--- src/rtl/micro_sequencer_if.sv ---
// rtl/micro_sequencer_if.sv - bus bundle between the micro_sequencer and its datapath/loader
//
// Purpose: groups the opcode/flag inputs, the microcode write port and the
// control-word outputs of micro_sequencer.
// Modports:
//   slave  - the sequencer: receives opcode_in, flags_in, cont, ucode_*,
//            drives ctrl_out, step_out, instr_done, halted
//   master - the datapath/loader side, directions reversed
interface micro_sequencer_if #(
  parameter int OPCODE_W = 4,
  parameter int STEP_W   = 3,
  parameter int CW_W     = 17,
  parameter int FLAG_W   = 2
);
  logic [OPCODE_W-1:0]        opcode_in;
  logic [FLAG_W-1:0]          flags_in;
  logic                       cont;
  logic                       ucode_we;
  logic [OPCODE_W+STEP_W-1:0] ucode_addr;
  logic [CW_W+3:0]            ucode_wdata;
  logic [CW_W-1:0]            ctrl_out;
  logic [STEP_W-1:0]          step_out;
  logic                       instr_done;
  logic                       halted;

  modport slave (
    input  opcode_in, flags_in, cont, ucode_we, ucode_addr, ucode_wdata,
    output ctrl_out, step_out, instr_done, halted
  );

  modport master (
    output opcode_in, flags_in, cont, ucode_we, ucode_addr, ucode_wdata,
    input  ctrl_out, step_out, instr_done, halted
  );
endinterface

--- src/rtl/micro_sequencer.sv ---
// rtl/micro_sequencer.sv - microprogrammed control sequencer with writable microcode store
//
// Purpose: every cycle drives the control word stored at {opcode_in, step}.
// Instructions end early on the word's end bit, on a halt word, on step
// wrap, or (when MICRO_COND_END_EN is defined) when the flag selected by the
// word's cond field is 0. A halt word parks the sequencer in HALTED until
// cont is sampled high.
// Optional feature macro: MICRO_COND_END_EN (flag-conditional early end).
// Ports:
//   clk  - system clock, all state on the rising edge
//   rstn - asynchronous reset, active HIGH despite the name
//   bus  - micro_sequencer_if.slave: opcode_in, flags_in, cont, ucode_we,
//          ucode_addr, ucode_wdata in; ctrl_out, step_out, instr_done,
//          halted out
// Microword layout: {halt, end, cond[1:0], ctrl[CW_W-1:0]}.
module micro_sequencer #(
  parameter int              OPCODE_W  = 4,
  parameter int              STEP_W    = 3,
  parameter int              CW_W      = 17,
  parameter logic [CW_W-1:0] CTRL_IDLE = 17'h1FE7F,
  parameter int              FLAG_W    = 2
) (
  input logic               clk,
  input logic               rstn,
  micro_sequencer_if.slave  bus
);

  localparam int AW    = OPCODE_W + STEP_W;
  localparam int WW    = CW_W + 4;
  localparam int DEPTH = 1 << AW;

  typedef enum logic {RUN, HALTED} state_t;

  state_t              state;
  logic [STEP_W-1:0]   step;
  logic                halted_q;

  logic [WW-1:0]       store [DEPTH];
  logic [WW-1:0]       word;
  logic                w_halt;
  logic                w_end;
  logic [1:0]          w_cond;
  logic                cond_eoi;
  logic                eoi;

  // Store is deliberately not reset so microcode survives a reset.
  always_ff @(posedge clk) begin
    if (bus.ucode_we) begin
      store[bus.ucode_addr] <= bus.ucode_wdata;
    end
  end

  // Combinational read: a write to the addressed word shows up next cycle.
  assign word   = store[{bus.opcode_in, step}];
  assign w_halt = word[CW_W+3];
  assign w_end  = word[CW_W+2];
  assign w_cond = word[CW_W+1:CW_W];

`ifdef MICRO_COND_END_EN
  // cond=k selects flags_in[k-1]; a clear flag ends the instruction.
  // Selects beyond the flag vector never match and so never terminate.
  always_comb begin
    cond_eoi = 1'b0;
    for (int i = 0; i < FLAG_W; i++) begin
      if ((int'(w_cond) == i + 1) && !bus.flags_in[i]) begin
        cond_eoi = 1'b1;
      end
    end
  end
`else
  logic unused_cond;
  assign unused_cond = ^{w_cond, bus.flags_in};
  assign cond_eoi    = 1'b0;
`endif

  assign eoi = w_end | w_halt | (step == {STEP_W{1'b1}}) | cond_eoi;

  // Outputs see reset combinationally so strobes go idle the moment it hits.
  assign bus.ctrl_out   = (rstn || state == HALTED) ? CTRL_IDLE : word[CW_W-1:0];
  assign bus.instr_done = rstn ? w_end : (state == RUN) && eoi;
  assign bus.step_out   = step;
  assign bus.halted     = halted_q;

  always_ff @(posedge clk or posedge rstn) begin
    if (rstn) begin
      state    <= RUN;
      step     <= '0;
      halted_q <= 1'b0;
    end else begin
      case (state)
        RUN: begin
          if (w_halt) begin
            // halt wins over end; the halt word itself was driven this cycle
            state    <= HALTED;
            step     <= '0;
            halted_q <= 1'b1;
          end else if (eoi) begin
            step <= '0;
          end else begin
            step <= step + 1'b1;
          end
        end
        HALTED: begin
          step <= '0;
          if (bus.cont) begin
            state    <= RUN;
            halted_q <= 1'b0;
          end
        end
        default: begin
          state    <= RUN;
          step     <= '0;
          halted_q <= 1'b0;
        end
      endcase
    end
  end

endmodule

--- src/flat_wrapper.sv ---
// flat-port wrapper written by rule: the top's interface ports become plain ports
module micro_sequencer_flat 
#(
  parameter int              OPCODE_W  = 4,
  parameter int              STEP_W    = 3,
  parameter int              CW_W      = 17,
  parameter logic [CW_W-1:0] CTRL_IDLE = 17'h1FE7F,
  parameter int              FLAG_W    = 2
)
  (clk, rstn, bus_opcode_in, bus_flags_in, bus_cont, bus_ucode_we, bus_ucode_addr, bus_ucode_wdata, bus_ctrl_out, bus_step_out, bus_instr_done, bus_halted);
  micro_sequencer_if #(.OPCODE_W(OPCODE_W), .STEP_W(STEP_W), .CW_W(CW_W), .FLAG_W(FLAG_W)) bus_i ();
  input logic clk;
  input logic rstn;
  input wire logic [$bits(bus_i.opcode_in)-1:0] bus_opcode_in;
  input wire logic [$bits(bus_i.flags_in)-1:0] bus_flags_in;
  input wire logic [$bits(bus_i.cont)-1:0] bus_cont;
  input wire logic [$bits(bus_i.ucode_we)-1:0] bus_ucode_we;
  input wire logic [$bits(bus_i.ucode_addr)-1:0] bus_ucode_addr;
  input wire logic [$bits(bus_i.ucode_wdata)-1:0] bus_ucode_wdata;
  output wire logic [$bits(bus_i.ctrl_out)-1:0] bus_ctrl_out;
  output wire logic [$bits(bus_i.step_out)-1:0] bus_step_out;
  output wire logic [$bits(bus_i.instr_done)-1:0] bus_instr_done;
  output wire logic [$bits(bus_i.halted)-1:0] bus_halted;
  assign bus_i.opcode_in = bus_opcode_in;
  assign bus_i.flags_in = bus_flags_in;
  assign bus_i.cont = bus_cont;
  assign bus_i.ucode_we = bus_ucode_we;
  assign bus_i.ucode_addr = bus_ucode_addr;
  assign bus_i.ucode_wdata = bus_ucode_wdata;
  assign bus_ctrl_out = bus_i.ctrl_out;
  assign bus_step_out = bus_i.step_out;
  assign bus_instr_done = bus_i.instr_done;
  assign bus_halted = bus_i.halted;
  micro_sequencer #(.OPCODE_W(OPCODE_W), .STEP_W(STEP_W), .CW_W(CW_W), .CTRL_IDLE(CTRL_IDLE), .FLAG_W(FLAG_W)) u_core (.clk(clk), .rstn(rstn), .bus(bus_i));
endmodule
--- config.mk ---
export PLATFORM = ihp-sg13g2
export DESIGN_NAME = micro_sequencer_flat
export DESIGN_NICKNAME = d
export VERILOG_FILES = /design/src/rtl/micro_sequencer_if.sv /design/src/rtl/micro_sequencer.sv /design/src/flat_wrapper.sv
export SDC_FILE = /design/constraint.sdc
export NUM_CORES = 2
export LEC_CHECK = 0
export BUFFER_PORTS_ARGS = -buffer_cell sg13g2_buf_1
export CORE_ASPECT_RATIO = 1.75
export CORE_MARGIN = 25
export CORE_UTILIZATION = 45
export DETAILED_ROUTE_END_ITERATION = 7
export HOLD_SLACK_MARGIN = 0.12
export SLEW_MARGIN = 20
export SYNTH_ARGS = -nofsm -noshare
export SYNTH_HDL_FRONTEND = slang
export SYNTH_SLANG_ARGS = --single-unit
--- constraint.sdc ---
create_clock -name clk -period 1.5 [get_ports clk]
set_input_delay 0.075 -clock clk [delete_from_list [all_inputs] [get_ports clk]]
set_output_delay 0.075 -clock clk [all_outputs]
set_load 0.03 [all_outputs]
# After elaboration in Yosys (flattened, before gate mapping)
# Memories as Yosys holds them, arrays and structs flattened.
# Cells that the tools add are included.
# word_totals
input_bits	38
n_memories	1
out_inout_bits	22
latchBits	0
elab_cells	27
ff_bits	5
mem_bits_ro	0
ram_bits	2688
# op_classes
n_mux	13
reduce_logical	3
n_mul	0
n_lt_le_gt_ge	0
eq_ne	3
n_bitwise	3
n_shift	0
n_div	0
add_sub_neg	1
# mem_list
name	depth	width	rd	rd_clocked_by_memory_dff	wr	line_no	text
u_core.store	128	21	1	0	1	micro_sequencer.sv:38	logic [WW-1:0] store [DEPTH];
# op_table
cell	count
17-bit 2-to-1 mux	1
1-bit 2-to-1 mux	7
3-bit 2-to-1 mux	2
3-bit one-hot mux with 2 select lines	1
1-bit one-hot mux with 2 select lines	2
3-bit by 1-bit adder with 3-bit output (second input constant)	1
3-bit == test (second input constant)	1
2-bit by 1-bit inequality test with 1-bit output (second input constant)	1
2-bit inequality test (second input constant)	1
1-bit OR	2
2-bit AND reduction	1
1-bit logical AND	1
1-bit logical OR	1
1-bit NOT	1

# Logic depth before layout (Yosys ltp)
# An unclocked memory read counts as a cell.
# logic_depth
word_depth	6
depth_mapped	11
ltp_nobuf	7

# Least setup slack after synthesis
# Ideal clock, no wire load.
# synth_path
path_type	register to output
from	register u_core.step[0] (netlist: u_core.bus.step_out[0])
to	output bus_ctrl_out[10]
slack_ns	-0.198
arrival_time_ns	1.623
path_stages_with_launch	11
path_cell_list	dfrbpq_1 buf_16 buf_16 buf_16 buf_8 buf_4 mux4_1 mux4_1 nand2b_1 o21ai_1 a221oi_1
# synth_between
elab_chain_len	2
# synth_rtl
item	line_no	text
start: declaration	micro_sequencer.sv:35	logic [STEP_W-1:0] step;
start signal: assignment	micro_sequencer.sv:100	step <= step + 1'b1;
memory 128 x 21 bit	--	
17-bit 2-to-1 mux	micro_sequencer.sv:79	assign bus.ctrl_out = (rstn || state == HALTED) ? CTRL_IDLE : word[CW_W-1:0];
end: declaration	flat_wrapper.sv:20	output wire logic [$bits(bus_i.ctrl_out)-1:0] bus_ctrl_out;
# Every way passes these cells.

# Final worst setup path
# layout_path
from	register u_core.step[0] (netlist: u_core.bus.step_out[0])
to	register u_core.state
# layout_between
elab_chain_len	3
# layout_rtl
item	line_no	text
memory 128 x 21 bit	--	
1-bit 2-to-1 mux	micro_sequencer.sv:92	if (w_halt) begin
1-bit one-hot mux with 2 select lines	micro_sequencer.sv:90	case (state)
end signal: assignment	micro_sequencer.sv:86	state <= RUN;
end signal: assignment	micro_sequencer.sv:94	state <= HALTED;
end signal: assignment	micro_sequencer.sv:106	state <= RUN;
end: declaration	micro_sequencer.sv:34	state_t state;
# Every way passes these cells.
# A chain may end at the register's enable or synchronous reset.

==> qor.yml <==
floorplanning:
  core-area_um2: 459300
  num_rows: 237
  dieArea_um2: 534400
  die_w_um: 563.4
  die_h_um: 948.5
  start_util_pct: 45.20
  taps: 0
  io_pins: 60
final_layout:
  syn2layout_area_growth_pct: 29.52
  final_nets: 11650
  most-common-layout-cells: "2469 x mux2_1, 2434 x dfrbpq_1, 2432 x tiehi"
  final_cells: 11630
  final_common_cell: "mux2_1"
  fin_area_um2: 268900
  drive_gt1_share_pct: 13.84
flow_run:
  maxCapViolations: 0
clock_tree:
  cts_root_buffer: "buf_16"
  clock-sinks: 2437
  clockBufferDepth: 4
  cts_tree: "built"
  numCtsBuffers: 378
  clk_latency_ns: 0.45
  htree_levels: 6
  clkTransAtPathRegs_ns: 0.03
place:
  place_ws_ns: -1.159
  dp_hpwl_um: 371400
  place_area_um2: 246200
  gp_congestion: 0.5009
  portBuffers: 55
  dpl.cell_count: 11060
sta:
  slew_violations: 0
  max_freq_ghz: 0.3206
  finalSetupViolations: 71
  slew-limit-headroom_pct: 79.74
  clock_skew_ns: 0.01543
  fin_crit_ns: 3.119
  hold_viol: 0
  drv_fanout: 1
  fin_crit_sh_pct: 207.9
  tightest_slew_ns: 0.5080
  grt_setup_unrepaired: "yes"
  setup_ws_ns: -1.619
  fin_setup_tns_ns: -28.36
pwr:
  powerDensity_nw_per_um2: 698.7
  totalPowerFinal_mw: 187.9
  seqPwrFrac_pct: 51.7
  ir_drop_mv: 16.39
  p_switching_mw: 33.63
  combPwrFrac_pct: 17.2
  intPower_mw: 154.2
  p_sw_share_pct: 17.90
  p_clk_share_pct: 31.1
  leakage_nw: 14240
drt:
  wire_per_inst_um: 41.55
  drc: 0
  drtIter0Drc: 4443
  wl_um: 483400
  drtAntennaViolNets: 0
  firstDrtPassIters: 5
  vias_per_cell: 6.182
  vias: 71920
synthesis:
  ys_warn_count: 1
  avgSynthCellArea_um2: 29.97
  synth_area_um2: 207600
  yosys_register_bits: 2437
  postSynthCellCount: 6926
  yosysSeqAreaShare_pct: 57.51
  yosysUniqueCellTypes: 38
global_routing:
  grt_pass1_wl_um: 682000
  grtUsageTotal_pct: 11.34
  grt_max_degree: 9
  antenna_found_initial: 23
  gr-total-overflow: 0
  grt_pass1_vias: 76060
hold_path:
  hold_path_class: "register to register"
setup_path:
  start_kind: "register"
  critPathCaptureType: "register"
  worstPathArrival_ns: 3.45
  critical_path_class: "register to register"
  cp_max_fo: 8
  crit_top_cell: "buf_1"
  required_ns: 1.83
  cp_slowest_cell: "dfrbpq_2"
  max_stage_delay_ns: 0.24
outcome:
  run_status: "finished with violations"
  violations: "max-fanout violations, negative setup slack"
cells in the mapped netlist (all sizes together):
library cell  number  area (um^2)
buf              801        10780
or4                1        14.52
inv               12        67.13
mux4             744        28350
o21ai             39        353.8
nand3             21        190.5
a22oi             28        303.8
nor4               5        87.09
and3               2        25.40
nand2b            43        390.1
nand2             58        424.6
nor2b             26        239.5
or2               15        136.1
and2              32        290.3
dfrbpq          2437       119400
a21oi             22        205.0
nand3b             1        12.70
mux2            2477        44940
nand4             13        141.5
tiehi              1        7.258
xnor2              1        14.52
nor2             115        849.1
a21o               4        50.80
a221oi             6        87.09
nor3              16        166.9
and4               4        58.06
or3                2        25.40
path summary, 6_finish.rpt:
| path | start | endpoint | slack, ns | depth (start not counted) |
|---|---|---|---|---|
| setup / recovery | u_core.bus.step_out[0] | u_core.state | -1.62 | 29 |
| max in group asynchronous | rstn | u_core.bus.step_out[2] | 0.93 | 3 |
| hold / removal | u_core.store[9][6] | u_core.store[9][6] | 0.31 | 1 |
| setup reg to reg | u_core.bus.step_out[0] | u_core.state | -1.62 | 29 |
| hold reg to reg | u_core.store[9][6] | u_core.store[9][6] | 0.31 | 1 |
| min in group asynchronous | rstn | u_core.state | 0.54 | 3 |
registers in the layout, indices dropped and copies added, names as in the netlist:
signal / cells
u_core.store: 2432
u_core.bus.step_out: 3
u_core.state: 1
u_core.bus.halted: 1
through the flow:
| step | hold WS [ns] | utilization, % |
|---|---|---|
| finish | 0.3142 | 58.55 |
| global route | 0.1375 | 58.54 |
| CTS | 0.1470 | 58.21 |
| detailed placement | 0.3092 | 53.61 |
| global placement | 0.3075 | 53.61 |
| floorplan | 0.1488 | - |
power by group through the flow:
stage	clock, mW	sequential [mW]	combinational [mW]
after global routing	60.6	97.5	33.7
final	58.4	97.2	32.3
after detailed placement	0	97.8	29.2
after global placement	0	97.6	29.0
after floorplan	0	97.0	21.5
after CTS	58.3	97.2	31.3
critical path, delay by kind of cell (launching register included):
kind,cells,cell delay [ns]
buffers and inverters,22,1.78
AOI/OAI and AO/OA,3,0.29
and+or+nand+nor,2,0.27
muxes,2,0.39
DFF,1,0.24
timing repair:
| action | CTS | global route |
|---|---|---|
| setup endpoints to repair | 26 | 187 |
| resized for setup | 258 | 149 |
| pin swaps | 44 | 45 |
| setup buffers | 175 | 81 |
| endpoints found under the hold margin | 967 | 0 |
| hold buffers | 32 | 0 |
layout make-up:
class	instances	area, um^2
inverter	12	72.58
fill	21500	190400
timing repair buffer	2677	36350
sequential	2437	119400
multi-input combinational	3675	77540
antenna	6	32.66
clock buffer	394	17850
tie	2432	17650
cells by family (layout without fill, tap and decap cells):
| family | Yosys count | after routing | share of synthesized area [%] |
|---|---|---|---|
| and+or+nand+nor | 354 | 354 | 1.470 |
| buffers and inverters | 813 | 3083 | 5.226 |
| AOI/OAI and AO/OA | 99 | 99 | 0.4819 |
| xor gates and xnor gates | 1 | 1 | 0.006992 |
| other | 1 | 2438 | 0.003496 |
| DFF | 2437 | 2437 | 57.51 |
| muxes | 3221 | 3221 | 35.30 |
per-layer routing:
metal | track usage [%] | wire (um)
Metal5 | 0.03200 | 621
Metal4 | 0.6852 | 18830
Metal2 | 30.44 | 279100
Metal3 | 15.70 | 184800
Power figures use the tool's default switching activity.
